This design was run with a modified .lib file in place of the original IHP SG13G2 PDK's. Gate delays, capacitances and power were changed (see the excerpt below), so these are not the results of the original IHP SG13G2. The PDK's .lef, .gds and wire RC files are unchanged.

File: src/rtl/sig_switch_nch.sv
// N-channel, WIDTH-bit registered signal switch: per-bit synchronisers plus a valid/ready select
// handshake with break-before-make blanking. Optional macro SWITCH_HOLD_LAST_EN holds OUT while blanking.
module sig_switch_nch #(
  parameter int NUM_CH      = 4,
  parameter int WIDTH       = 8,
  parameter int SYNC_STAGES = 2,
  parameter int GAP_CYCLES  = 2,
  parameter int RESET_SEL   = 0,
  localparam int SEL_W      = (NUM_CH > 2) ? $clog2(NUM_CH) : 1
) (
  input  logic                    CLK,
  input  logic                    RST,
  input  logic [NUM_CH*WIDTH-1:0] IN_DATA,
  input  logic                    SEL_VALID,
  input  logic [SEL_W-1:0]        SEL_IN,
  output logic                    SEL_READY,
  output logic                    SEL_DONE,
  output logic                    SEL_ERR,
  output logic [SEL_W-1:0]        ACTIVE_SEL,
  output logic [WIDTH-1:0]        OUT,
  output logic                    OUT_VALID
);
  localparam int CNT_W = (GAP_CYCLES > 2) ? $clog2(GAP_CYCLES) : 1;

  typedef enum logic [0:0] {ROUTE = 1'b0, BLANK = 1'b1} state_t;

  state_t                    state, state_nxt;
  logic [CNT_W-1:0]          cnt, cnt_nxt;
  logic [SEL_W-1:0]          pending, pending_nxt;
  logic [SEL_W-1:0]          active_nxt, mux_sel;
  logic [WIDTH-1:0]          out_nxt, route_data, blank_data;
  logic                      valid_nxt, done_nxt, err_nxt, ready_nxt, sel_in_range;
  logic [NUM_CH*WIDTH-1:0]   sync_chain [SYNC_STAGES];
  logic [NUM_CH*WIDTH-1:0]   synced;

  // synchroniser chain, one flop per stage per input bit
  always_ff @(posedge CLK or posedge RST) begin
    if (RST) begin
      for (int i = 0; i < SYNC_STAGES; i++) sync_chain[i] <= '0;
    end else begin
      sync_chain[0] <= IN_DATA;
      for (int i = 1; i < SYNC_STAGES; i++) sync_chain[i] <= sync_chain[i-1];
    end
  end

  assign synced       = sync_chain[SYNC_STAGES-1];
  assign sel_in_range = (int'(SEL_IN) < NUM_CH);

  // while blanking the mux already points at the pending channel so the exit cycle carries new data
  always_comb begin
    mux_sel    = (state == BLANK) ? pending : ACTIVE_SEL;
    route_data = '0;
    for (int c = 0; c < NUM_CH; c++) begin
      route_data = (mux_sel == SEL_W'(c)) ? synced[c*WIDTH +: WIDTH] : route_data;
    end
`ifdef SWITCH_HOLD_LAST_EN
    blank_data = OUT;
`else
    blank_data = '0;
`endif
  end

  // next-state and next-output logic
  always_comb begin
    state_nxt   = state;
    cnt_nxt     = cnt;
    pending_nxt = pending;
    active_nxt  = ACTIVE_SEL;
    out_nxt     = route_data;
    valid_nxt   = 1'b1;
    done_nxt    = 1'b0;
    err_nxt     = 1'b0;
    case (state)
      ROUTE: begin
        if (SEL_VALID && SEL_READY) begin
          if (!sel_in_range) begin
            err_nxt = 1'b1;
          end else if (SEL_IN == ACTIVE_SEL) begin
            done_nxt = 1'b1;
          end else begin
            state_nxt   = BLANK;
            cnt_nxt     = CNT_W'(GAP_CYCLES - 1);
            pending_nxt = SEL_IN;
            out_nxt     = blank_data;
            valid_nxt   = 1'b0;
          end
        end else begin
          state_nxt = ROUTE;
        end
      end
      BLANK: begin
        if (cnt == '0) begin
          state_nxt  = ROUTE;
          active_nxt = pending;
          done_nxt   = 1'b1;
        end else begin
          cnt_nxt   = cnt - CNT_W'(1);
          out_nxt   = blank_data;
          valid_nxt = 1'b0;
        end
      end
      default: begin
        state_nxt = ROUTE;
      end
    endcase
    ready_nxt = (state_nxt == ROUTE);
  end

  // state and registered outputs
  always_ff @(posedge CLK or posedge RST) begin
    if (RST) begin
      state      <= ROUTE;
      cnt        <= '0;
      pending    <= SEL_W'(RESET_SEL);
      ACTIVE_SEL <= SEL_W'(RESET_SEL);
      OUT        <= '0;
      OUT_VALID  <= 1'b0;
      SEL_DONE   <= 1'b0;
      SEL_ERR    <= 1'b0;
      SEL_READY  <= 1'b0;
    end else begin
      state      <= state_nxt;
      cnt        <= cnt_nxt;
      pending    <= pending_nxt;
      ACTIVE_SEL <= active_nxt;
      OUT        <= out_nxt;
      OUT_VALID  <= valid_nxt;
      SEL_DONE   <= done_nxt;
      SEL_ERR    <= err_nxt;
      SEL_READY  <= ready_nxt;
    end
  end

endmodule

File: config.mk
export PLATFORM = ihp-sg13g2
export DESIGN_NAME = sig_switch_nch
export DESIGN_NICKNAME = d
export VERILOG_FILES = /design/src/rtl/sig_switch_nch.sv
export SDC_FILE = /design/constraint.sdc
export NUM_CORES = 1
export LEC_CHECK = 0
export BUFFER_PORTS_ARGS = -buffer_cell sg13g2_buf_2
export CAP_MARGIN = 20
export CORE_ASPECT_RATIO = 0.7
export CORE_UTILIZATION = 57
export CTS_BUF_LIST = sg13g2_buf_16
export CTS_CLUSTER_DIAMETER = 100
export CTS_CLUSTER_SIZE = 6
export DETAILED_ROUTE_END_ITERATION = 16
export GPL_ROUTABILITY_DRIVEN = 0
export LIB_FILES = /design/modified/sg13g2_stdcell_typ_1p20V_25C.lib
export PLACE_DENSITY = 0.86
export REMOVE_ABC_BUFFERS = 1
export SKIP_LAST_GASP = 1
export SYNTH_ARGS = -nofsm -noshare
export SYNTH_HDL_FRONTEND = slang
export SYNTH_SLANG_ARGS = --single-unit
export TNS_END_PERCENT = 100
File: constraint.sdc
create_clock -name CLK -period 2.9 [get_ports CLK]
set_input_delay 0.29 -clock CLK [delete_from_list [all_inputs] [get_ports CLK]]
set_output_delay 0.29 -clock CLK [all_outputs]
set_load 0.01 [all_outputs]
File: ihp-sg13g2_excerpts/config.mk
# Some lines of ihp-sg13g2/config.mk
# The design's config.mk overrides what is set with ?=.
export DONT_USE_CELLS += \
sg13g2_lgcp_1 \
sg13g2_sighold \
sg13g2_slgcp_1 \
sg13g2_dfrbp_2
export IO_PLACER_V ?= Metal2
export IO_PLACER_H ?= Metal3
export MIN_ROUTING_LAYER    ?= Metal2
export MAX_ROUTING_LAYER    ?= Metal5
File: ihp-sg13g2_excerpts/tech.lef
# Some lines of ihp-sg13g2/lef/sg13g2_tech.lef
LAYER Metal1
  TYPE ROUTING ;
  DIRECTION HORIZONTAL ;
  PITCH 0.42 ;
  WIDTH 0.16 ;
END Metal1
LAYER Metal2
  TYPE ROUTING ;
  DIRECTION VERTICAL ;
  PITCH 0.48 ;
  WIDTH 0.20 ;
END Metal2
LAYER Metal3
  TYPE ROUTING ;
  DIRECTION HORIZONTAL ;
  PITCH 0.42 ;
  WIDTH 0.20 ;
END Metal3
LAYER Metal4
  TYPE ROUTING ;
  DIRECTION VERTICAL ;
  PITCH 0.48 ;
  WIDTH 0.20 ;
END Metal4
LAYER Metal5
  TYPE ROUTING ;
  DIRECTION HORIZONTAL ;
  PITCH 0.42 ;
  WIDTH 0.20 ;
END Metal5
# Some lines of ihp-sg13g2/lef/sg13g2_stdcell.lef
SITE CoreSite
  CLASS CORE ;
  SIZE 0.48 BY 3.78 ;
END CoreSite
File: ihp-sg13g2_excerpts/setRC.tcl
# Some lines of ihp-sg13g2/setRC.tcl
# kohm/um and pF/um, for estimates until the routed wires are extracted.
set_layer_rc -layer Metal2 -resistance 2.53519E-03 -capacitance 1.69121E-04
set_layer_rc -layer Metal3 -resistance 1.54329E-03 -capacitance 1.82832E-04
set_layer_rc -layer Metal4 -resistance 6.31424E-04 -capacitance 1.66454E-04
set_layer_rc -layer Metal5 -resistance 6.84051E-04 -capacitance 8.57431E-05
set_wire_rc -signal -resistance 2.07259E-03 -capacitance 1.73072E-04
set_wire_rc -clock -resistance 2.48603E-03 -capacitance 1.44812E-04
File: ihp-sg13g2_excerpts/modified/cells.lib
/* Modified .lib (not the original IHP SG13G2 values) */
/* An excerpt, not the whole library; the values are the modified ones that the flow read. Cells:
   for some kinds of gate, the type with the most instances after synthesis of run 1. Some cells of
   the worst setup path after layout of run 1 are included. Delay tables are given for some arcs of
   that path, cut to the rows and columns near its slews and loads. Of an arc's conditions, only
   those that set its delay on the path are kept. The other tables are samples, cut to their first
   index points. Other cells, attributes and tables are omitted. */
/* /design/modified/sg13g2_stdcell_typ_1p20V_25C.lib (modified) */
library (sg13g2_stdcell_typ_1p20V_25C) {
  delay_model : table_lookup;
  capacitive_load_unit (1,pf);
  leakage_power_unit : "1pW";
  time_unit : "1ns";
  voltage_unit : "1V";
  nom_voltage : 1.2;
  power_lut_template (POWER_7x7ds1) {
    variable_1 : input_transition_time;
    variable_2 : total_output_net_capacitance;
  }
  lu_table_template (TIMING_DELAY_7x7ds1) {
    variable_1 : input_net_transition;
    variable_2 : total_output_net_capacitance;
  }
  power_lut_template (passive_POWER_7x1ds1) {
    variable_1 : input_transition_time;
  }
  cell (sg13g2_a21o_1) {
    area : 12.7008;
    cell_leakage_power : 77.565;
    pin (X) {
      direction : "output";
      function : "((A1*A2)+B1)";
      max_capacitance : 0.3;
      timing () {
        related_pin : "A1";
        timing_sense : positive_unate;
        timing_type : combinational;
        cell_rise (TIMING_DELAY_7x7ds1) {
          index_1 ("0.0186, 0.0966, 0.174");
          index_2 ("0.001, 0.0234");
          values ( \
            "0.112268, 0.210529", \
            "0.162134, 0.260568", \
            "0.197473, 0.297468" \
          );
        }
      }
    }
    pin (A1) {
      direction : "input";
      capacitance : 0.00301651;
    }
    pin (A2) {
      direction : "input";
      capacitance : 0.00311615;
    }
    pin (B1) {
      direction : "input";
      capacitance : 0.00292111;
    }
  }
  cell (sg13g2_and3_1) {
    area : 12.7008;
    cell_leakage_power : 105.597;
    pin (X) {
      direction : "output";
      function : "(A*B*C)";
      max_capacitance : 0.3;
      timing () {
        related_pin : "C";
        timing_sense : positive_unate;
        timing_type : combinational;
        cell_fall (TIMING_DELAY_7x7ds1) {
          index_1 ("0.0966, 0.174");
          index_2 ("0.001, 0.0234, 0.039");
          values ( \
            "0.130194, 0.20207, 0.24502", \
            "0.161743, 0.235282, 0.278331" \
          );
        }
      }
      internal_power () {
        related_pin : "C";
        rise_power (POWER_7x7ds1) {
          index_1 ("0.0186, 0.0966, 0.174");
          index_2 ("0.001, 0.0234, 0.039");
          values ( \
            "0.0119195, 0.0123459, 0.0123646", \
            "0.0116616, 0.0120903, 0.0121037", \
            "0.0116163, 0.0119306, 0.0120033" \
          );
        }
      }
    }
    pin (A) {
      direction : "input";
      capacitance : 0.00266251;
    }
    pin (B) {
      direction : "input";
      capacitance : 0.00264013;
    }
    pin (C) {
      direction : "input";
      capacitance : 0.0026486;
    }
  }
  cell (sg13g2_buf_1) {
    area : 7.2576;
    cell_leakage_power : 70.6029;
    pin (X) {
      direction : "output";
      function : "A";
      max_capacitance : 0.3;
      timing () {
        related_pin : "A";
        timing_sense : positive_unate;
        timing_type : combinational;
        cell_rise (TIMING_DELAY_7x7ds1) {
          index_1 ("0.0186, 0.0966, 0.174");
          index_2 ("0.001, 0.0234");
          values ( \
            "0.0641142, 0.148756", \
            "0.107037, 0.192504", \
            "0.133887, 0.220305" \
          );
        }
      }
    }
    pin (A) {
      direction : "input";
      capacitance : 0.0028066;
    }
  }
  cell (sg13g2_dfrbpq_1) {
    area : 48.9888;
    cell_leakage_power : 296.099;
    pin (Q) {
      direction : "output";
      function : "IQ";
      max_capacitance : 0.3;
      timing () {
        related_pin : "CLK";
        timing_sense : non_unate;
        timing_type : rising_edge;
        cell_fall (TIMING_DELAY_7x7ds1) {
          index_1 ("0.0186, 0.0966");
          index_2 ("0.0234, 0.039");
          values ( \
            "0.225847, 0.263229", \
            "0.266601, 0.304131" \
          );
        }
      }
    }
    pin (CLK) {
      direction : "input";
      capacitance : 0.00254811;
      internal_power () {
        rise_power (passive_POWER_7x1ds1) {
          index_1 ("0.0186, 0.0966, 0.174");
          values ( \
            "0.0134771, 0.0130058, 0.013038" \
          );
        }
      }
    }
    pin (D) {
      direction : "input";
      capacitance : 0.00130605;
    }
    pin (RESET_B) {
      direction : "input";
      capacitance : 0.00467973;
    }
    ff (IQ,IQN) {
      clear : "RESET_B'";
      clocked_on : "CLK";
      next_state : "D";
    }
  }
  cell (sg13g2_inv_1) {
    area : 5.4432;
    cell_leakage_power : 48.5125;
    pin (Y) {
      direction : "output";
      function : "!(A)";
      max_capacitance : 0.3;
      timing () {
        related_pin : "A";
        timing_sense : negative_unate;
        timing_type : combinational;
        cell_rise (TIMING_DELAY_7x7ds1) {
          index_1 ("0.0186, 0.0966");
          index_2 ("0.001, 0.0234, 0.039");
          values ( \
            "0.0193308, 0.0798031, 0.120449", \
            "0.0374434, 0.119736, 0.162001" \
          );
        }
      }
    }
    pin (A) {
      direction : "input";
      capacitance : 0.00286745;
    }
  }
  cell (sg13g2_mux2_2) {
    area : 19.9584;
    pin (X) {
      direction : "output";
      function : "(!S*A0)+(S*A1)";
      max_capacitance : 0.6;
      timing () {
        related_pin : "S";
        timing_sense : negative_unate;
        timing_type : combinational;
        when : "(A0 * !A1)";
        cell_rise (TIMING_DELAY_7x7ds1) {
          index_1 ("0.0966, 0.174");
          index_2 ("0.0468, 0.078, 0.1296");
          values ( \
            "0.391611, 0.463976, 0.582015", \
            "0.42578, 0.498158, 0.616189" \
          );
        }
      }
    }
    pin (A0) {
      direction : "input";
      capacitance : 0.00268892;
    }
    pin (A1) {
      direction : "input";
      capacitance : 0.00278901;
    }
    pin (S) {
      direction : "input";
      capacitance : 0.00489091;
    }
  }
  cell (sg13g2_mux4_1) {
    area : 38.1024;
    cell_leakage_power : 306.884;
    pin (X) {
      direction : "output";
      function : "(A0*(!S0*!S1))+(A1*(S0*!S1))+(A2*(!S0*S1))+(A3*(S0*S1))";
      max_capacitance : 0.3;
      timing () {
        related_pin : "S0";
        timing_sense : negative_unate;
        timing_type : combinational;
        when : "(A2 * !A3 * S1)";
        cell_fall (TIMING_DELAY_7x7ds1) {
          index_1 ("0.3294, 0.6408");
          index_2 ("0.001, 0.0234");
          values ( \
            "0.486831, 0.61889", \
            "0.577885, 0.710384" \
          );
        }
      }
      internal_power () {
        related_pin : "S1";
        rise_power (POWER_7x7ds1) {
          index_1 ("0.0186, 0.0966");
          index_2 ("0.001, 0.0234, 0.039");
          values ( \
            "0.00676719, 0.00703946, 0.00708105", \
            "0.00703418, 0.00736397, 0.00738562" \
          );
        }
      }
    }
    pin (A0) {
      direction : "input";
      capacitance : 0.00269893;
    }
    pin (A1) {
      direction : "input";
      capacitance : 0.00267695;
    }
    pin (A2) {
      direction : "input";
      capacitance : 0.00269762;
    }
    pin (A3) {
      direction : "input";
      capacitance : 0.00275753;
    }
    pin (S0) {
      direction : "input";
      capacitance : 0.00800132;
    }
    pin (S1) {
      direction : "input";
      capacitance : 0.00486751;
    }
  }
  cell (sg13g2_nand3b_1) {
    area : 12.7008;
    cell_leakage_power : 134.524;
    pin (Y) {
      direction : "output";
      function : "!(!A_N*B*C)";
      max_capacitance : 0.3;
      timing () {
        related_pin : "A_N";
        timing_sense : positive_unate;
        timing_type : combinational;
        cell_rise (TIMING_DELAY_7x7ds1) {
          index_1 ("0.0186, 0.0966, 0.174");
          index_2 ("0.001, 0.0234, 0.039");
          values ( \
            "0.0576533, 0.125475, 0.170974", \
            "0.0927643, 0.161251, 0.206903", \
            "0.115062, 0.184012, 0.229725" \
          );
        }
      }
    }
    pin (A_N) {
      direction : "input";
      capacitance : 0.00282265;
    }
    pin (B) {
      direction : "input";
      capacitance : 0.00377582;
    }
    pin (C) {
      direction : "input";
      capacitance : 0.0037971;
    }
  }
  cell (sg13g2_nor2b_1) {
    area : 9.072;
    cell_leakage_power : 96.3909;
    pin (Y) {
      direction : "output";
      function : "!(A+!B_N)";
      max_capacitance : 0.3;
      timing () {
        related_pin : "A";
        timing_sense : negative_unate;
        timing_type : combinational;
        cell_rise (TIMING_DELAY_7x7ds1) {
          index_1 ("0.0186, 0.0966, 0.174");
          index_2 ("0.001, 0.0234");
          values ( \
            "0.0586345, 0.279026", \
            "0.0967018, 0.337578", \
            "0.117223, 0.393091" \
          );
        }
      }
    }
    pin (A) {
      direction : "input";
      capacitance : 0.0040344;
    }
    pin (B_N) {
      direction : "input";
      capacitance : 0.00312698;
    }
  }
  cell (sg13g2_o21ai_1) {
    area : 9.072;
    cell_leakage_power : 115.242;
    pin (Y) {
      direction : "output";
      function : "!((A1+A2)*B1)";
      max_capacitance : 0.3;
      timing () {
        related_pin : "A1";
        timing_sense : negative_unate;
        timing_type : combinational;
        cell_rise (TIMING_DELAY_7x7ds1) {
          index_1 ("0.0186, 0.0966, 0.174");
          index_2 ("0.001, 0.0234, 0.039");
          values ( \
            "0.0761993, 0.254935, 0.377322", \
            "0.108697, 0.291876, 0.414586", \
            "0.129828, 0.323492, 0.446651" \
          );
        }
      }
    }
    pin (A1) {
      direction : "input";
      capacitance : 0.0030344;
    }
    pin (A2) {
      direction : "input";
      capacitance : 0.00300654;
    }
    pin (B1) {
      direction : "input";
      capacitance : 0.00288867;
    }
  }
  cell (sg13g2_tielo) {
    area : 7.2576;
    cell_leakage_power : 51.4847;
    pin (L_LO) {
      direction : "output";
      function : "0";
    }
  }
  cell (sg13g2_xnor2_1) {
    area : 14.5152;
    cell_leakage_power : 99.3312;
    pin (Y) {
      direction : "output";
      function : "!(A^B)";
      max_capacitance : 0.3;
      timing () {
        related_pin : "A";
        timing_sense : non_unate;
        timing_type : combinational;
        cell_rise (TIMING_DELAY_7x7ds1) {
          index_1 ("0.0186, 0.0966");
          index_2 ("0.001, 0.0234");
          values ( \
            "0.0647314, 0.221834", \
            "0.097506, 0.260114" \
          );
        }
      }
    }
    pin (A) {
      direction : "input";
      capacitance : 0.00652128;
    }
    pin (B) {
      direction : "input";
      capacitance : 0.00590244;
    }
  }
}
(results with the modified .lib)
* Use of the excerpt's cells after synthesis of run 1
Instances and area:
- dfrbpq_1 | number 80, total area 3919.1 um^2
- mux4_1 | number 8, total area 304.8 um^2
- and3_1 | number 8, total area 101.6 um^2
- buf_1 | number 3, total area 21.8 um^2
- xnor2_1 | number 2, total area 29.0 um^2
- nand3b_1 | number 2, total area 25.4 um^2
- inv_1 | number 2, total area 10.9 um^2
- mux2_2 | number 1, total area 20.0 um^2
- a21o_1 | number 1, total area 12.7 um^2
- nor2b_1 | number 1, total area 9.1 um^2
- o21ai_1 | number 1, total area 9.1 um^2
- tielo | number 1, total area 7.3 um^2
- other types (6) | number 11, total area 156.0 um^2
- all cells | number 121, total area 4626.7 um^2

* Slew, load and delay along the final worst setup path of run 1
With extracted wires. A load is pins plus wire; the timer also models wire resistance, so a delay can differ from the table's value at that load.
Start of the path: kind reg2reg, clock arrival at the launching flip-flop 0.3017 ns
Arc by arc:
- dfrbpq_1 | timing arc CLK->Q, edge in and out rise->fall, input wire delay 0.0000 ns, slew at the input 0.0321 ns, load 0.0323 pF, cell delay 0.2540 ns, arrival at the output 0.5557 ns
- mux2_2 | timing arc S->X, edge in and out fall->rise, input wire delay 0.0005 ns, slew at the input 0.1129 ns, load 0.1016 pF, cell delay 0.5237 ns, arrival at the output 1.0799 ns
- mux4_1 | timing arc S0->X, edge in and out rise->fall, input wire delay 0.0011 ns, slew at the input 0.3520 ns, load 0.0126 pF, cell delay 0.5618 ns, arrival at the output 1.6428 ns
- and3_1 | timing arc C->X, edge in and out fall->fall, input wire delay 0.0003 ns, slew at the input 0.1205 ns, load 0.0078 pF, cell delay 0.1618 ns, arrival at the output 1.8048 ns
At the end point: arrival 1.8050 ns, required time 3.0764 ns, slack 1.2714 ns

(results with the modified .lib)
==> impl_metrics.tcl, run 1 <==
set metrics [dict create \
    grt_start_max_net_pins 17 \
    whs_endpoint "sync_chain[59]$_DFF_PP0_" \
    layout_min_cycle_time_ps 1630 \
    setup_repair_after_global_routing_missed_its_margin "no" \
    area_growth_syn_to_layout_pct 27.8 \
    end_kind "flip-flop" \
    status "complete, but fails checks" \
    postLayoutCoreUtil_pct 76.9 \
    clockRootBuffer "sg13g2_buf_16" \
    multi_input_area_um2 635 \
    sum_neg_setup_slack_ps 0 \
    reported_max_cap_violation_count 0 \
    synth_area_mm2 0.00463 \
    wire_per_inst_um 31.4 \
    worst-endpoint-arrival_ps 1800 \
    number_of_antenna_violations_at_the_first_check_in_global_routing 0 \
    die_width_um 143 \
    ys_seq_elements 80 \
    dpl.hpwl_um 4360 \
    detailedRoute.firstIterationViolations 59 \
    timing.reg2reg.setup_slack_ps 1270 \
    synth_top_area_cell "sg13g2_dfrbpq_1" \
    final_hold_viol_count 0 \
    clkLatencyLatePin_ps 300 \
    max_fanout_violation_count 1 \
    yosysWarningCount 1 \
    synth_area_leaders "sg13g2_dfrbpq_1 85%, sg13g2_mux4_1 6.6%, sg13g2_and3_1 2.2%, sg13g2_mux2_1 2.0%, sg13g2_xnor2_1 0.63%" \
    io-pin-count 51 \
    port-buffer-count 49 \
    timing.rr.end "OUT[2]$_DFF_PP0_" \
    critPathKind "reg2reg" \
    num_vias 1187 \
    post_cts_resized 0 \
    count_of_different_cell_masters_after_synthesis 18 \
    hp-class "in2reg" \
    worstSetupStartpointType "flip-flop" \
    antennaDiodeCount 0 \
    drt_drc_violations_left 0 \
    final_antenna_net_count 0 \
    synth.top_cell.area_share_pct 84.7 \
    postPlaceCellArea_mm2 0.00514 \
    n_tap_cell 0 \
    grt_first_pass_wirelength_um 9780 \
    worst-path-max-fanout 8 \
    routed_wl_um 6250 \
    final_min_period_over_clock_period_pct 56.2 \
    grt_remaining_overflow 0 \
    slew_headroom_pct 82.4 \
    final-setup-viol-count 0 \
    syn_area_per_cell_um2 38.2 \
    grt.total_usage_pct 5.97 \
    layout_setup_ws_ps 1270 \
    static-leakage-power_nw 127 \
    nets 238 \
    nFillCells 263 \
    dieHeight_um 110 \
    core_mm2 0.00769 \
    cts_inserted_buffers 17 \
    number_of_setup_buffers_added_after_cts 0 \
    clock_tree_from_tritoncts "built" \
    clkTransAtPathRegs_ps 30 \
    htreeDepth 4 \
    detail_route.first_pass.iterations 4 \
    crit-reg2reg-launch "state$_DFF_PP0_" \
    area_of_all_placed_cells_without_fillers_mm2 0.00591 \
    grt_pass1_vias 1360 \
    ff2ff_path_depth 3 \
    fmax_ghz 0.614 \
    pre_cts_slack_ps 1320 \
    failed_checks "max-fanout violations" \
    initial_core_util_pct 60.2 \
    cts_buffer_depth 2 \
    share_of_layout_cells_above_drive_strength_1_pct 33.7 \
    clk_sink_count 80 \
    synthMostInstantiatedCell "sg13g2_dfrbpq_1" \
    finalMaxSlewViolations 0 \
    worst_ep_required_time_ps 3080 \
    vdd.ir_drop.worst_mv 4.24 \
    syn-instance-count 121 \
    finClkSkew_ps 3.42 \
    ys.flop_type "sg13g2_dfrbpq_1" \
    area.sequential_mm2 0.00392 \
    pwr_density_cell_mw_per_mm2 636 \
    hold_path_depth 1 \
    design.die.area_mm2 0.0157 \
    quantity_of_hold_fixing_buffers_added_after_cts 0 \
    post_synth_most_frequent_cells "80 x sg13g2_dfrbpq_1, 8 x sg13g2_and3_1, 8 x sg13g2_mux4_1" \
    timing_worst_slew_pin_value_ps 441 \
    hold_start "IN_DATA[27]" \
    fp_rows 19 \
    ys_seq_area_share_pct 84.7 \
    viasPerCell 5.96 \
    total_power_mw 3.76 \
]
[how the worst max path moves through the flow]
| stage | startpoint | endpoint |
|---|---|---|
| after CTS | state$_DFF_PP0_ | OUT[2]$_DFF_PP0_ |
| after floorplan | RST | ACTIVE_SEL[0]$_DFFE_PP0P_ |
| final | state$_DFF_PP0_ | OUT[2]$_DFF_PP0_ |
| after global placement | state$_DFF_PP0_ | OUT[2]$_DFF_PP0_ |
| after global routing | ACTIVE_SEL[0]$_DFFE_PP0P_ | OUT[2]$_DFF_PP0_ |
| after detailed placement | SEL_IN[0] | pending[0]$_DFFE_PP0P_ |
[cell families after synthesis]
| kind of cell | synth area share [%] |
|---|---|
| compound gates | 0.471 |
| xor+xnor | 0.627 |
| buf+inv | 1.41 |
| flops | 84.7 |
| mux | 8.98 |
| other cells | 0.157 |
| simple gates | 3.65 |
[metrics by stage]
step / cells / hold WS, ps
after CTS: 199 / 75.8
final: 199 / 91.2
after detailed placement: 182 / 199
after global routing: 199 / 66.1
after floorplan: 116 / 198
after global placement: 182 / 200
[per-layer routing]
layer / GRT usage, % / vias to the layer above / wire [um]
Metal1: - / 652 / -
Metal2: 16.1 / 529 / 3800
Metal3: 8.56 / 6 / 2430
Metal4: 0 / 0 / 17
Metal5: 0 / - / 0
[layout by cell type, fill, tap and decap left out]
master	count
sg13g2_mux2_2	1
sg13g2_nand2b_1	1
sg13g2_nand3b_1	2
sg13g2_nor2b_1	1
sg13g2_and3_1	8
sg13g2_buf_1	17
sg13g2_xnor2_1	2
sg13g2_mux4_1	8
sg13g2_nand2_1	2
sg13g2_and2_1	1
sg13g2_buf_2	49
sg13g2_a21o_1	1
sg13g2_o21ai_1	1
sg13g2_dfrbpq_1	80
sg13g2_tielo	1
sg13g2_buf_16	17
sg13g2_mux2_1	5
sg13g2_inv_1	2
[power breakdown]
part | internal [mW] | switching [mW]
Clock | 0.873 | 0.348
Combinational | 0.283 | 0.188
Sequential | 2.02 | 0.0518
[final cells by class]
class	instances	area share [%]
inverters	2	0.184
multi-input cells	33	10.7
flip-flops and latches	80	66.3
repair buffers	66	9.61
tie cells	1	0.123
clock buffers	17	13.0
[sequential cells by signal, summed over array words and instances (netlist names)]
register	flops
OUT	8
OUT_VALID	1
pending	2
state	1
cnt	1
synced	32
ACTIVE_SEL	2
sync_chain	32
SEL_DONE	1
[worst max-delay path, stage by stage (launching register included)]
cell	delay, ps
sg13g2_dfrbpq_1	250
sg13g2_mux2_2	520
sg13g2_mux4_1	560
sg13g2_and3_1	160
(Power assumes the default switching activity.)
==> run 2, diff against run 1 <==
ABC_AREA = 1   (was not set)
CORE_UTILIZATION = 53   (was 57)
PLACE_DENSITY = 0.8   (was 0.86)
clock period = 1.7 ns   (was 2.9 ns; I/O delays follow)
(results with the modified .lib)
==> impl_metrics.tcl, run 2 <==
set metrics [dict create \
    status "complete, but fails checks" \
    failed_checks "max-fanout violations" \
    power.switching_fraction_pct 19.4 \
    placed_instance_count 275 \
    routed_wl_um 7360 \
    viasPerCell 5.19 \
    clkLatencyLatePin_ps 310 \
    detail_route.wirelength.metal2_um 4320 \
    grt.total_usage_pct 6.26 \
    yosysWarningCount 1 \
    syn_area_per_cell_um2 23.8 \
    critical-path-slowest-cell "sg13g2_dfrbpq_1" \
    yosys-mux-area-fraction_pct 0.365 \
    clock_tree_from_tritoncts "built" \
    clkTransAtPathRegs_ps 30 \
    grt_pass1_vias 1777 \
    area_growth_syn_to_layout_pct 36.7 \
    clk_sink_count 80 \
    dpl.hpwl_um 4930 \
    design.die.area_mm2 0.0175 \
    wire_per_inst_um 22.7 \
    cts_buffer_depth 2 \
    critPathKind "reg2reg" \
    ys_seq_area_share_pct 78.8 \
    dominant_combinational_cell_family_by_area_after_synthesis "simple AND/OR/NAND/NOR gates" \
    finalMaxSlewViolations 0 \
    layout.cells.most_common "sg13g2_dfrbpq_1" \
    post_synth_most_frequent_cells "80 x sg13g2_dfrbpq_1, 42 x sg13g2_nand2_1, 33 x sg13g2_nand3_1" \
    synth_area_leaders "sg13g2_dfrbpq_1 79%, sg13g2_nand2_1 6.1%, sg13g2_nand3_1 6.0%, sg13g2_inv_1 3.3%, sg13g2_o21ai_1 1.1%" \
    sum_neg_setup_slack_ps 0 \
    final_min_period_over_clock_period_pct 80.8 \
    reported_max_cap_violation_count 0 \
    timing.critical_path.cells "inv_4, nand2_2, nand2_2, inv_8, buf_1, nand3_1, nand2_1, inv_1, nand2_1, nand2_1, inv_1" \
    vdd.ir_drop.worst_mv 9.32 \
    setup_repair_after_global_routing_missed_its_margin "no" \
    cts_inserted_buffers 17 \
    drt_drc_violations_left 0 \
    cell_type_group_with_the_largest_total_delay_on_the_critical_path "simple AND/OR/NAND/NOR gates" \
    antennaDiodeCount 0 \
    multi_input_area_um2 758 \
    detailedRoute.firstIterationViolations 56 \
    n_tap_cell 0 \
    postPlaceCellArea_mm2 0.00551 \
    die_width_um 151 \
    end_kind "flip-flop" \
    clock_share_of_power_pct 32.0 \
    synth_top_area_cell "sg13g2_dfrbpq_1" \
    initial_core_util_pct 54.4 \
    synth_compound_area_share_pct 1.09 \
    syn-instance-count 209 \
    share_comb_of_total_power_pct 14.3 \
    num_vias 1680 \
    final_antenna_net_count 0 \
    port-buffer-count 49 \
    detail_route.first_pass.iterations 4 \
    grt_remaining_overflow 0 \
    final-setup-viol-count 0 \
    finClkSkew_ps 5.16 \
    hp-class "in2reg" \
    grt_first_pass_wirelength_um 11800 \
    synth_area_mm2 0.00498 \
    cell_count_final_fillers_out 324 \
    worst-endpoint-arrival_ps 1560 \
    critical-path-top-cell-by-count "sg13g2_nand2_1" \
    synth_simple_gate_area_share_pct 13.2 \
    ys.flop_type "sg13g2_dfrbpq_1" \
    crit_buf_inv 5 \
    synth-xor-area-share_pct 0.584 \
    share_of_layout_cells_above_drive_strength_1_pct 23.8 \
    slew_headroom_pct 88.5 \
    ys_seq_elements 80 \
    core_mm2 0.00914 \
    layout_min_cycle_time_ps 1370 \
    worst_ep_required_time_ps 1880 \
    final_hold_viol_count 0 \
    htreeDepth 4 \
    io-pin-count 51 \
    pwr_density_cell_mw_per_mm2 957 \
    layout_setup_ws_ps 327 \
    synth.top_cell.area_share_pct 78.8 \
    timing_worst_slew_pin_value_ps 289 \
    area_of_all_placed_cells_without_fillers_mm2 0.00680 \
    max_fanout_violation_count 1 \
    nFillCells 346 \
    nets 363 \
    grt_start_max_net_pins 17 \
    wl_metal3_um 2940 \
    p_int_mw 5.25 \
    share_seq_of_total_power_pct 53.7 \
    count_of_different_cell_masters_after_synthesis 16 \
    netSwitchingPower_mw 1.26 \
    fp_rows 21 \
    static-leakage-power_nw 166 \
    fin_worst_hold_slack_ps 110 \
    synthMostInstantiatedCell "sg13g2_dfrbpq_1" \
    worst-path-max-fanout 7 \
    most-common-layout-cells "80 x sg13g2_dfrbpq_1, 52 x sg13g2_buf_2, 42 x sg13g2_nand2_1, 33 x sg13g2_nand3_1, 32 x sg13g2_dlygate4sd3_1" \
    clockRootBuffer "sg13g2_buf_16" \
    wl_metal4_um 108 \
    number_of_antenna_violations_at_the_first_check_in_global_routing 0 \
    area.sequential_mm2 0.00392 \
    dieHeight_um 116 \
    pre_cts_slack_ps 378 \
    fmax_ghz 0.728 \
    critPathMaxStageDelay_ps 280 \
    worstSetupStartpointType "flip-flop" \
]
==> run 2: cell count changes in the layout (fill, tap and decap cells not counted), sizes merged <==
cell | before | now
mux2 | 6 | 1
nor2b | 1 | 0
mux4 | 8 | 0
and3 | 8 | 0
and2 | 1 | 0
nand3 | 0 | 33
dlygate4sd3 | 0 | 32
buf | 83 | 89
nand3b | 2 | 0
o21ai | 1 | 6
a21o | 1 | 0
nand2 | 2 | 46
inv | 2 | 33
==> run 2: power groups by stage <==
stage,Sequential [mW],Clock [mW],Combinational (mW)
6_report,3.49,2.08,0.933
5_1_grt,3.51,2.19,1.06
4_1_cts,3.50,2.11,0.941
3_5_place_dp,3.52,0,0.880
3_3_place_gp,3.52,0,0.846
2_1_floorplan,3.54,0,0.524
==> run 2: worst register-to-register path: cells and delay by family, from the launching register on <==
| kind | cells | stage delay [ps] |
|---|---|---|
| buffers and inverters | 5 | 430 |
| AND/OR/NAND/NOR | 6 | 520 |
| flip-flops | 1 | 280 |
==> run 2: final timing paths <==
path	slack, ps	cells past startpoint	startpoint	endpoint
worst max-delay path	330	11	state$_DFF_PP0_	OUT[3]$_DFF_PP0_
worst min-delay path	110	3	SEL_IN[1]	pending[1]$_DFFE_PP0P_
worst max register to register	330	11	state$_DFF_PP0_	OUT[3]$_DFF_PP0_
worst min register to register	210	0	sync_chain[43]$_DFF_PP0_	synced[11]$_DFF_PP0_
max in group asynchronous	730	5	RST	synced[15]$_DFF_PP0_
min in group asynchronous	220	2	RST	sync_chain[33]$_DFF_PP0_
==> run 2: logic make-up after synthesis <==
group / Yosys count
AOI/OAI and AO/OA: 6
and+or+nand+nor: 80
other: 1
buffers and inverters: 39
DFF: 80
xor gates and xnor gates: 2
muxes: 1
==> run 2: per-layer routing <==
layer	part of all wire (%)	global-route usage, %
Metal5	0	0
Metal4	1.5	0
Metal3	40	9.09
Metal2	59	16.7
==> run 2: repair_timing <==
action	in CTS	in global routing
gates resized for setup	0	0
hold endpoints to repair	32	0
setup buffers	0	0
hold buffers	32	0
endpoints found under the setup margin	0	0
==> run 2: final cells by class <==
cell class | instances | area share (%)
Timing Repair Buffer | 104 | 16.9
Multi-Input combinational cell | 89 | 11.1
Clock buffer | 17 | 11.3
Sequential cell | 80 | 57.6
Tie cell | 1 | 0.107
Inverter | 33 | 2.93
==> run 2: metrics by stage <==
stage / util, % / total power [mW]
after global routing: 74.4 / 6.76
final: 74.4 / 6.51
after CTS: 74.4 / 6.55
after global placement: 60.2 / 4.37
after detailed placement: 60.2 / 4.40
after floorplan: - / 4.06
==> run 3, diff against run 2 <==
ABC_AREA = 0   (was 1)
CORE_UTILIZATION = 52   (was 53)
PLACE_DENSITY = 0.79   (was 0.8)
clock period = 1.3 ns   (was 1.7 ns; I/O delays follow)
(results with the modified .lib)
==> impl_metrics.tcl, run 3 (synthesis results as in run 1) <==
set metrics [dict create \
    status "complete, but fails checks" \
    failed_checks "max-fanout violations, negative setup slack" \
    clkLatencyLatePin_ps 300 \
    clkTransAtPathRegs_ps 30 \
    end_kind "flip-flop" \
    worst-endpoint-arrival_ps 1510 \
    dieHeight_um 114 \
    worstSetupStartpointType "flip-flop" \
    grt_start_max_net_pins 17 \
    nets 273 \
    wl_metal4_um 47 \
    wire_per_inst_um 27.8 \
    htreeDepth 4 \
    cts_inserted_buffers 17 \
    core_mm2 0.00849 \
    grt.total_usage_pct 5.81 \
    grt_pass1_vias 1495 \
    area_growth_syn_to_layout_pct 42.7 \
    n_tap_cell 0 \
    area.sequential_mm2 0.00392 \
    static-leakage-power_nw 149 \
    pre_cts_slack_ps -64.3 \
    wl_metal3_um 2570 \
    clockRootBuffer "sg13g2_buf_16" \
    final-setup-viol-count 7 \
    detail_route.wirelength.metal2_um 3890 \
    number_of_antenna_violations_at_the_first_check_in_global_routing 0 \
    share_of_layout_cells_above_drive_strength_1_pct 35.0 \
    number_of_setup_buffers_added_after_cts 0 \
    io-pin-count 51 \
    max_fanout_violation_count 1 \
    antennaDiodeCount 0 \
    nFillCells 255 \
    layout_min_cycle_time_ps 1340 \
    most-common-layout-cells "79 x sg13g2_dfrbpq_1, 54 x sg13g2_buf_2, 32 x sg13g2_dlygate4sd3_1, 17 x sg13g2_buf_16" \
    postPlaceCellArea_mm2 0.00528 \
    viasPerCell 5.52 \
    area_of_all_placed_cells_without_fillers_mm2 0.00660 \
    detailedRoute.firstIterationViolations 67 \
    final_hold_viol_count 0 \
    multi_input_area_um2 635 \
    dpl.hpwl_um 4310 \
    final_min_period_over_clock_period_pct 103 \
    port-buffer-count 49 \
    layout.cells.most_common "sg13g2_dfrbpq_1" \
    fp_rows 20 \
    fin_worst_hold_slack_ps 154 \
    num_vias 1291 \
    hp-class "in2reg" \
    fmax_ghz 0.747 \
    final_antenna_net_count 0 \
    reported_max_cap_violation_count 0 \
    grt_first_pass_wirelength_um 10300 \
    finClkSkew_ps 5.82 \
    die_width_um 148 \
    clock_tree_from_tritoncts "built" \
    detail_route.first_pass.iterations 4 \
    clk_sink_count 80 \
    slew_headroom_pct 88.2 \
    grt_remaining_overflow 0 \
    pwr_density_cell_mw_per_mm2 1300 \
    layout_setup_ws_ps -37.8 \
    vdd.ir_drop.worst_mv 15.1 \
    routed_wl_um 6510 \
    initial_core_util_pct 54.5 \
    critical-path-slowest-cell "sg13g2_mux4_1" \
    design.die.area_mm2 0.0168 \
    setup_repair_after_global_routing_missed_its_margin "yes" \
    worst-path-max-fanout 6 \
    timing.critical_path.cells "mux2_2, buf_8, mux4_1, and3_1" \
    drt_drc_violations_left 0 \
    cts_buffer_depth 2 \
    critPathMaxStageDelay_ps 340 \
    finalMaxSlewViolations 0 \
    critPathKind "reg2reg" \
    worst_ep_required_time_ps 1470 \
    timing_worst_slew_pin_value_ps 296 \
]
-- run 3: cell types whose count changed in the layout (fill, tap and decap cells not counted), sizes merged, moves of 2 or more --
cell / previous run / this run
mux2: 1 / 6
buf: 89 / 86
mux4: 0 / 8
nand2: 46 / 2
nand3b: 0 / 2
o21ai: 6 / 1
inv: 33 / 2
nand3: 33 / 0
and3: 0 / 8
-- run 3: final cells by class --
cell class / count / area share (%)
tie cells: 1 / 0.110
multi-input cells: 33 / 9.62
flip-flops and latches: 80 / 59.4
repair buffers: 101 / 19.1
inverters: 2 / 0.165
clock buffers: 17 / 11.7
-- run 3: critical path: cells and delay by family (launching register included) --
| family | cells | cell delay [ps] |
|---|---|---|
| multiplexers | 2 | 670 |
| flip-flops | 1 | 220 |
| AND/OR/NAND/NOR | 1 | 170 |
| buffers and inverters | 1 | 150 |
-- run 3: final timing paths --
| kind | start | slack [ps] | cells past startpoint | endpoint |
|---|---|---|---|---|
| max reg2reg | state$_DFF_PP0_ | -40 | 4 | OUT[5]$_DFF_PP0_ |
| min in group asynchronous | RST | 210 | 2 | synced[23]$_DFF_PP0_ |
| max in group asynchronous | RST | 640 | 4 | synced[22]$_DFF_PP0_ |
| min | SEL_IN[1] | 150 | 2 | pending[1]$_DFFE_PP0P_ |
| min reg2reg | sync_chain[38]$_DFF_PP0_ | 200 | 0 | synced[6]$_DFF_PP0_ |
| max | state$_DFF_PP0_ | -40 | 4 | OUT[5]$_DFF_PP0_ |
-- run 3: what timing repair did --
action | 4_1_cts | 5_1_grt
hold buffers | 32 | 0
endpoints found under the setup margin | 8 | 8
resized for setup | 4 | 0
endpoints found under the hold margin | 32 | 0
-- run 3: through the flow --
stage	util, %	cells	power, mW	setup TNS (ps)
5_1_grt	77.8	234	8.81	-498
4_1_cts	77.8	234	8.60	-99.7
2_1_floorplan	-	116	5.35	-22980
3_5_place_dp	62.2	185	5.77	-176
3_3_place_gp	62.2	185	5.73	0
6_report	77.8	234	8.57	-105
-- run 3: layer usage --
layer   vias up  global-route usage, %  part of all wire [%]
Metal1      718                      -                     -
Metal5        -                      0                     0
Metal2      563                   16.3                    60
Metal3       10                   8.12                    40
Metal4        0                      0                  0.72
-- run 3: report_power, final --
group	internal (mW)	switching [mW]
clock network	1.95	0.768
registers	4.51	0.100
logic	0.799	0.447
total	7.25	1.32
